`src/rtl/redun_to_canonical.sv`:
```
// Redundant-to-canonical converter: serial LSB-first carry propagation, one limb per beat.
// Optional parallel result port enabled by defining REDUN_CANON_PAR_OUT_EN.
module redun_to_canonical #(
    parameter  int NUM_ELEMENTS = 66,
    parameter  int DSP_BIT_LEN  = 17,
    parameter  int WORD_LEN     = 16,
    localparam int CARRY_LEN    = DSP_BIT_LEN - WORD_LEN + 1,
    localparam int IDX_W        = $clog2(NUM_ELEMENTS)
) (
    input  logic                   i_clk,
    input  logic                   i_rst,
    input  logic                   i_val,
    output logic                   o_rdy,
    input  logic [DSP_BIT_LEN-1:0] i_dat [NUM_ELEMENTS],
    output logic                   o_val,
    input  logic                   i_rdy,
    output logic [WORD_LEN-1:0]    o_word,
    output logic [IDX_W-1:0]       o_idx,
    output logic                   o_last,
`ifdef REDUN_CANON_PAR_OUT_EN
    output logic [WORD_LEN-1:0]    o_par [NUM_ELEMENTS],
    output logic                   o_par_val,
    output logic [CARRY_LEN-1:0]   o_carry_par,
`endif
    output logic [CARRY_LEN-1:0]   o_carry
);

    localparam logic [0:0] ST_IDLE = 1'b0;
    localparam logic [0:0] ST_RUN  = 1'b1;
    localparam logic [IDX_W-1:0] LAST_IDX = IDX_W'(NUM_ELEMENTS - 1);

    logic [0:0]             state_q, state_d;
    logic [IDX_W-1:0]       idx_q, idx_d;
    logic [CARRY_LEN-1:0]   carry_q, carry_d;
    logic [DSP_BIT_LEN-1:0] buf_q [NUM_ELEMENTS];
    logic [DSP_BIT_LEN:0]   sum;
    logic                   run, is_last, accept_in, beat;

    assign run       = (state_q == ST_RUN);
    assign is_last   = (idx_q == LAST_IDX);
    assign sum       = {1'b0, buf_q[idx_q]} + (DSP_BIT_LEN + 1)'(carry_q);
    assign accept_in = i_val && o_rdy;
    assign beat      = run && i_rdy;

    assign o_rdy   = !run && !i_rst;
    assign o_val   = run;
    assign o_word  = run ? sum[WORD_LEN-1:0] : '0;
    assign o_idx   = idx_q;
    assign o_last  = run && is_last;
    assign o_carry = o_last ? sum[WORD_LEN +: CARRY_LEN] : '0;

    always_comb begin
        state_d = state_q;
        idx_d   = idx_q;
        carry_d = carry_q;
        case (state_q)
            ST_IDLE: begin
                if (accept_in) begin
                    state_d = ST_RUN;
                    idx_d   = '0;
                    carry_d = '0;
                end
            end
            default: begin
                if (beat) begin
                    if (is_last) begin
                        state_d = ST_IDLE;
                        idx_d   = '0;
                        carry_d = '0;
                    end else begin
                        idx_d   = idx_q + 1'b1;
                        carry_d = sum[WORD_LEN +: CARRY_LEN];
                    end
                end
            end
        endcase
    end

    always_ff @(posedge i_clk) begin
        if (i_rst) begin
            state_q <= ST_IDLE;
            idx_q   <= '0;
            carry_q <= '0;
        end else begin
            state_q <= state_d;
            idx_q   <= idx_d;
            carry_q <= carry_d;
        end
    end

    // NOTE: the coefficient buffer has no reset; outputs are gated by state, so stale contents never leak.
    always_ff @(posedge i_clk) begin
        if (accept_in) buf_q <= i_dat;
    end

`ifdef REDUN_CANON_PAR_OUT_EN
    logic [WORD_LEN-1:0]  par_q [NUM_ELEMENTS];
    logic                 par_val_q;
    logic [CARRY_LEN-1:0] carry_par_q;

    always_ff @(posedge i_clk) begin
        if (i_rst) begin
            for (int i = 0; i < NUM_ELEMENTS; i++) par_q[i] <= '0;
            par_val_q   <= 1'b0;
            carry_par_q <= '0;
        end else begin
            par_val_q <= beat && is_last;
            if (beat) par_q[idx_q] <= o_word;
            if (beat && is_last) carry_par_q <= o_carry;
        end
    end

    assign o_par       = par_q;
    assign o_par_val   = par_val_q;
    assign o_carry_par = carry_par_q;
`endif

endmodule
```
`config.mk`:
```
export PLATFORM = ihp-sg13g2
export DESIGN_NAME = redun_to_canonical
export DESIGN_NICKNAME = d
export VERILOG_FILES = /design/src/rtl/redun_to_canonical.sv
export SDC_FILE = /design/constraint.sdc
export NUM_CORES = 1
export LEC_CHECK = 0
export ABC_CLOCK_PERIOD_IN_PS = 2000
export BUFFER_PORTS_ARGS = -buffer_cell sg13g2_buf_4
export CORE_MARGIN = 22
export CORE_UTILIZATION = 50
export CTS_BUF_LIST = sg13g2_buf_16
export DETAILED_ROUTE_END_ITERATION = 8
export PLACE_DENSITY_LB_ADDON = 0.1
export SLEW_MARGIN = 20
export SYNTH_ARGS = -nofsm -noshare
export SYNTH_HDL_FRONTEND = slang
export SYNTH_SLANG_ARGS = --single-unit
```
`constraint.sdc`:
```
create_clock -name i_clk -period 2 [get_ports i_clk]
set_input_delay 0.1 -clock i_clk [delete_from_list [all_inputs] [get_ports i_clk]]
set_output_delay 0.1 -clock i_clk [all_outputs]
set_load 0.05 [all_outputs]
```
==> results.json, run 1 <==
{
  "synth.yosys.warnings": 1,
  "worst_slew_pin_slew_ps": 340,
  "worstSetupPathType": "flop to primary output",
  "ir_worst_vdd_uv": 9740,
  "path_delay_family": "simple AND/OR/NAND/NOR gates",
  "max-cap-violations": 0,
  "dp_hpwl_um": 237000,
  "coreArea_um2": 193000,
  "critPathLaunchType": "flop",
  "nets": 8841,
  "slowest_delay_ps": 260,
  "cp.required_ps": 1900,
  "rsz0062_at_grt": "true",
  "vias": 45995,
  "status": "complete, but fails checks",
  "nWellTaps": 0,
  "clockBufferDepth": 4,
  "worstPathCellList": "buf_16 > buf_1 > buf_4 > buf_8 > buf_8 > mux4_1 > a22oi_1 > nand4_1 > and4_2 > a22oi_1 > nand3b_1 > buf_1 > or4_1 > o21ai_1 > and3_2 > buf_8",
  "endpoint_kind": "primary output",
  "slew_headroom_pct": 86.4,
  "drtIter0Drc": 3459,
  "num_rows": 116,
  "crit_slowest_cell": "and4_2",
  "wire_per_inst_um": 43.5,
  "antenna_left": 0,
  "final-setup-viol-count": 20,
  "slew_viol_final": 0,
  "gr-total-overflow": 0,
  "h-tree-depth": 5,
  "synthFlopType": "dfrbpq_1",
  "yosysUniqueCellTypes": 39,
  "grt_max_degree": 17,
  "hold_viol": 0,
  "syn_area_um2": 96500,
  "cts_root_buffer": "buf_16",
  "min_period_over_period_pct": 149,
  "cts_tree": "built",
  "hp-class": "input port to flop",
  "arrival_ps": 2870,
  "skew_ps": 14.6,
  "worst-path-buf-inv": 7,
  "insertion_delay_ps": 430,
  "layout_setup_ws_ps": -973,
  "violations": "max-fanout violations, negative setup slack",
  "dp_slack_ps": -640,
  "die_area_um2": 234000,
  "fin_crit_ps": 2970,
  "cts_buffers": 191,
  "p_leak_nw": 4160,
  "postRouteWirelength_um": 336000,
  "clkTransAtPathRegs_ps": 30,
  "die_h_um": 483,
  "boundaryPins": 1154,
  "start_util_pct": 50.1,
  "drt_pass1_iterations": 5,
  "path_max_fanout": 8,
  "yosysSeqAreaShare_pct": 57.4,
  "routed_via_density": 5.95,
  "power.density_nw_per_um2": 461,
  "grt_pass1_wl_um": 459000,
  "area_delta_synth_final_pct": 60.9,
  "drive_above_1_share_pct": 23.0,
  "cts.sinks": 1132,
  "power.total_mw": 71.7,
  "fin_util_pct": 80.6,
  "place.gp.congestion": 0.632,
  "port_buffers": 1153,
  "netlist_instances": 3466,
  "clock.fmax_mhz": 336,
  "final_area_um2": 155000,
  "grt_pass1_vias": 48460,
  "drc": 0,
  "worst_path_most_repeated_cell": "buf_8",
  "syn_avg_cell_area_um2": 27.9,
  "ys_ff_latch": 1132,
  "reg2reg_slack_ps": -480,
  "grt.total_usage_pct": 18.1,
  "post_dp_cell_area_um2": 126000,
  "antenna_found_initial": 10,
  "hold_ws_ps": 237,
  "drv_fanout": 1,
  "dieWidth_um": 483,
  "nFillCells": 6085
}
[worst reg2reg max path, delay by kind of cell, from the launching register on]
kind	cells	stage delay, ps
AO/OA/AOI/OAI	3	330
buffers and inverters	7	720
flip-flops	1	240
multiplexers	1	230
AND/OR/NAND/NOR	5	820
[per-layer routing]
metal	GRT usage, %	wire length [um]	vias up
Metal1	-	-	21481
Metal4	3.06	26100	39
Metal2	45.1	173000	22405
Metal5	0.0431	477	-
Metal3	26.5	137000	2070
[final cells by class]
class | instances | area (um^2) | share of cell area [%]
inverter | 17 | 105 | 0.0678
clock buffer | 205 | 9300 | 5.99
sequential | 1132 | 55500 | 35.7
antenna | 5 | 27.2 | 0.0175
tie | 1132 | 8220 | 5.29
clock inverter | 1 | 10.9 | 0.00701
timing repair buffer | 3212 | 45100 | 29.0
multi-input combinational | 2029 | 37100 | 23.9
[sequential cells by signal, summed over array words and instances, names as in the netlist]
| signal | cells |
|---|---|
| o_val | 1 |
| buf_q | 1122 |
| carry_q | 2 |
| o_idx | 7 |
[synth_stat cells (15+ instances only)]
cell,n,area share [%]
nand2b_1,24,0.23
a221oi_1,20,0.30
buf_16,24,1.1
nor2_1,42,0.32
and2_1,15,0.14
buf_8,59,1.4
inv_1,15,0.085
nand2_1,94,0.71
buf_1,150,1.1
dfrbpq_1,1132,57
buf_4,27,0.41
nand4_1,28,0.32
mux2_1,1259,24
nand3_1,46,0.43
buf_2,27,0.25
a22oi_1,57,0.64
a21oi_1,48,0.45
o21ai_1,41,0.39
mux4_1,225,8.9
nor2b_1,23,0.22
and4_1,15,0.23
nor3_1,26,0.24
[metrics by stage]
step,TNS [ps],instances
2_1_floorplan,-1160,4597
3_3_place_gp,-10140,6356
3_5_place_dp,-10730,6358
4_1_cts,-17610,7713
5_1_grt,-21110,7733
6_report,-16720,7733
[cells by family (layout without fill, tap and decap cells)]
family                    after synthesis  in the layout  share of synthesized area [%]
other                                   1           1137                        0.00752
xor gates and xnor gates               10             10                          0.150
and+or+nand+nor                       363            363                           3.53
AOI/OAI and AO/OA                     172            172                           1.86
muxes                                1484           1484                           32.5
buffers and inverters                 304           3435                           4.46
DFF                                  1132           1132                           57.4
[final timing paths]
kind,from,endpoint,cells past startpoint
worst max-delay path,o_idx[0],o_carry[0],16
worst min-delay path,i_rst,carry_q[1],3
worst max register to register,o_idx[0],carry_q[0],16
worst min register to register,buf_q[812],buf_q[812],1
[power by group]
group	total, mW	internal, mW	switching [mW]
Combinational	10.9	6.91	4.02
Sequential	38.2	36.2	1.99
Clock	22.5	14.9	7.57
Total	71.7	58.1	13.6
[what timing repair did]
action | CTS | global route
hold buffers | 1126 | 0
pin swaps | 55 | 35
gates resized for setup | 132 | 36
endpoints found under the setup margin | 21 | 21
setup buffers | 33 | 17
endpoints found under the hold margin | 1132 | 0
[layout by cell type, fill, tap and decap left out, types with 11 or more instances in the layout]
cell type / instances
mux2_1: 1255
buf_4: 1208
tiehi: 1132
dfrbpq_1: 1128
dlygate4sd3_1: 1126
buf_1: 602
buf_16: 230
mux4_1: 225
buf_2: 155
buf_8: 96
nand2_1: 86
a22oi_1: 57
nand3_1: 46
o21ai_1: 41
a21oi_1: 37
nor2_1: 33
nand4_1: 28
nand2b_1: 23
a221oi_1: 20
nor3_1: 17
nor2b_1: 17
inv_1: 14
and4_1: 14
nor4_2: 14
and2_1: 12
nor3_2: 12
nor2_2: 11
a21oi_2: 11
(Power assumes the default switching activity.)
==> run 2: changes to the inputs <==
--- a/config.mk
+++ b/config.mk
@@ -11,6 +11,7 @@
 export CORE_UTILIZATION = 50
 export CTS_BUF_LIST = sg13g2_buf_16
 export DETAILED_ROUTE_END_ITERATION = 8
+export MAX_ROUTING_LAYER = Metal4
 export PLACE_DENSITY_LB_ADDON = 0.1
 export SLEW_MARGIN = 20
 export SYNTH_ARGS = -nofsm -noshare
==> run 2 against run 1 <==
  * The flow still finishes with violations (max-fanout violations, negative setup slack)
  * Maximum frequency grew 0.39%
  * Cell area is essentially flat
  * Wire length grew 0.15%
  * Sequential share of layout area is essentially flat
  * Core utilization is essentially flat
  * Sequential power is essentially flat
  * First-iteration DRC count shrank 2.1%
  * Total power is essentially flat
  * Clock skew grew 4.2 ps
  * Global-route usage grew 6.9 points
  * Via count grew 0.46%
  * Critical endpoint is now o_word[7]
  * Largest power group unchanged
  * Highest routed layer is now Metal4
==> results.json, run 2 (synthesis results as in run 1) <==
{
  "status": "complete, but fails checks",
  "violations": "max-fanout violations, negative setup slack",
  "wire_per_inst_um": 43.5,
  "drive_above_1_share_pct": 23.0,
  "dp_slack_ps": -640,
  "largest-register": "buf_q",
  "dieWidth_um": 483,
  "gr-total-overflow": 0,
  "cts.sinks": 1132,
  "slew_headroom_pct": 86.4,
  "mostFrequentLayoutCells": "mux2_1 (1255), buf_4 (1208), tiehi (1132), dfrbpq_1 (1128), dlygate4sd3_1 (1126)",
  "worst-path-buf-inv": 8,
  "endpoint_kind": "primary output",
  "fin_util_pct": 80.7,
  "hold_ws_ps": 232,
  "clockBufferDepth": 4,
  "final_area_um2": 155000,
  "gr-usage-metal3_pct": 26.5,
  "die_h_um": 483,
  "clock.fmax_mhz": 338,
  "vias": 46205,
  "critPathLaunchType": "flop",
  "nFillCells": 6074,
  "clkTransAtPathRegs_ps": 30,
  "final-setup-viol-count": 20,
  "worst_path_most_repeated_cell": "buf_8",
  "grt.total_usage_pct": 25.0,
  "path_delay_family": "buffers and inverters",
  "path_max_fanout": 8,
  "largest_reg_flops": 1122,
  "drv_fanout": 1,
  "cts_tree": "built",
  "layoutNonFillerInstCount": 7737,
  "dp_hpwl_um": 237000,
  "ir_worst_vdd_uv": 10600,
  "grt_pass1_wl_um": 462000,
  "layout_setup_ws_ps": -962,
  "grt.busiest_layer": "Metal2",
  "dr_wl_metal3_um": 137000,
  "tns_ps": -16570,
  "fin_crit_ps": 2960,
  "cts_buffers": 191,
  "worstPathCellList": "buf_4 > buf_8 > buf_16 > buf_1 > mux4_1 > a22oi_1 > and4_1 > a21o_1 > o21ai_1 > a221oi_1 > and3_2 > buf_8 > buf_8 > nor4_2 > buf_1 > nor3_2 > buf_8",
  "coreArea_um2": 193000,
  "layout_commonest_cell": "mux2_1",
  "crit_slowest_cell": "mux4_1",
  "hp-class": "input port to flop",
  "grtUsagemetal4_pct": 2.87,
  "skew_ps": 18.8,
  "reg2reg_slack_ps": -440,
  "drc": 0,
  "nWellTaps": 0,
  "port_buffers": 1153,
  "routed_via_density": 5.97,
  "die_area_um2": 234000,
  "num_rows": 116,
  "nets": 8842,
  "slew_viol_final": 0,
  "cp.required_ps": 1900,
  "antenna_left": 0,
  "wl_metal4_um": 24600,
  "rsz0062_at_grt": "true",
  "post_dp_cell_area_um2": 126000,
  "max-cap-violations": 0,
  "metal2_length_um": 175000,
  "worst_slew_pin_slew_ps": 342,
  "worstSetupPathType": "flop to primary output",
  "insertion_delay_ps": 430,
  "slowest_delay_ps": 300,
  "arrival_ps": 2860,
  "p_leak_nw": 4160,
  "drt_pass1_iterations": 5,
  "grt_max_degree": 17,
  "min_period_over_period_pct": 148,
  "use_metal2_pct": 45.3,
  "hold_viol": 0,
  "grt_pass1_vias": 48869,
  "antenna_found_initial": 9,
  "power.total_mw": 71.7,
  "area_delta_synth_final_pct": 60.9,
  "boundaryPins": 1154,
  "power.density_nw_per_um2": 461,
  "h-tree-depth": 5,
  "dp.cells": 6358,
  "cts_root_buffer": "buf_16",
  "start_util_pct": 50.1,
  "place.gp.congestion": 0.797,
  "drtIter0Drc": 3386,
  "postRouteWirelength_um": 337000
}
## run 2: cell count changes in the layout (fill, tap and decap cells not counted), sizes merged
cell / delta
antennanp: +3
buf: +1
## run 2: worst min-delay path: cells and delay by family
family / cells / cell delay, ps
buffers and inverters: 2 / 490
AOI/OAI and AO/OA: 1 / 40
## run 2: layout make-up
| type | count | area, um^2 | share of cell area, % |
|---|---|---|---|
| Sequential cell | 1132 | 55500 | 35.7 |
| Timing Repair Buffer | 3213 | 45100 | 29.1 |
| Multi-Input combinational cell | 2029 | 37100 | 23.9 |
| Clock buffer | 205 | 9300 | 5.99 |
| Tie cell | 1132 | 8220 | 5.29 |
| Inverter | 17 | 105 | 0.0677 |
| Antenna cell | 8 | 43.5 | 0.0280 |
| Clock inverter | 1 | 10.9 | 0.00701 |
## run 2: power breakdown
| group | switching (mW) | internal (mW) | total, mW |
|---|---|---|---|
| combinational | 4.01 | 6.92 | 10.9 |
| sequential | 1.99 | 36.2 | 38.2 |
| clock | 7.59 | 14.9 | 22.5 |
## run 2: path summary, 6_finish.rpt
| path | end | start | cells after the start |
|---|---|---|---|
| worst max register to register | carry_q[1] | o_idx[0] | 16 |
| worst min register to register | buf_q[812] | buf_q[812] | 1 |
| worst max-delay path | o_word[7] | o_idx[0] | 17 |
| worst min-delay path | carry_q[1] | i_rst | 3 |
## run 2: timing repair
action / in CTS / in global routing
setup buffers: 33 / 19
endpoints found under the setup margin: 21 / 21
hold buffers: 1126 / 0
endpoints found under the hold margin: 1132 / 0
pin swaps: 55 / 57
resized for setup: 132 / 40
## run 2: metal layers
metal   vias to the layer above  part of all wire [%]
Metal5                        -                     0
Metal4                        0                   7.3
Metal3                     1971                    41
Metal2                    22769                    52
Metal1                    21465                     -
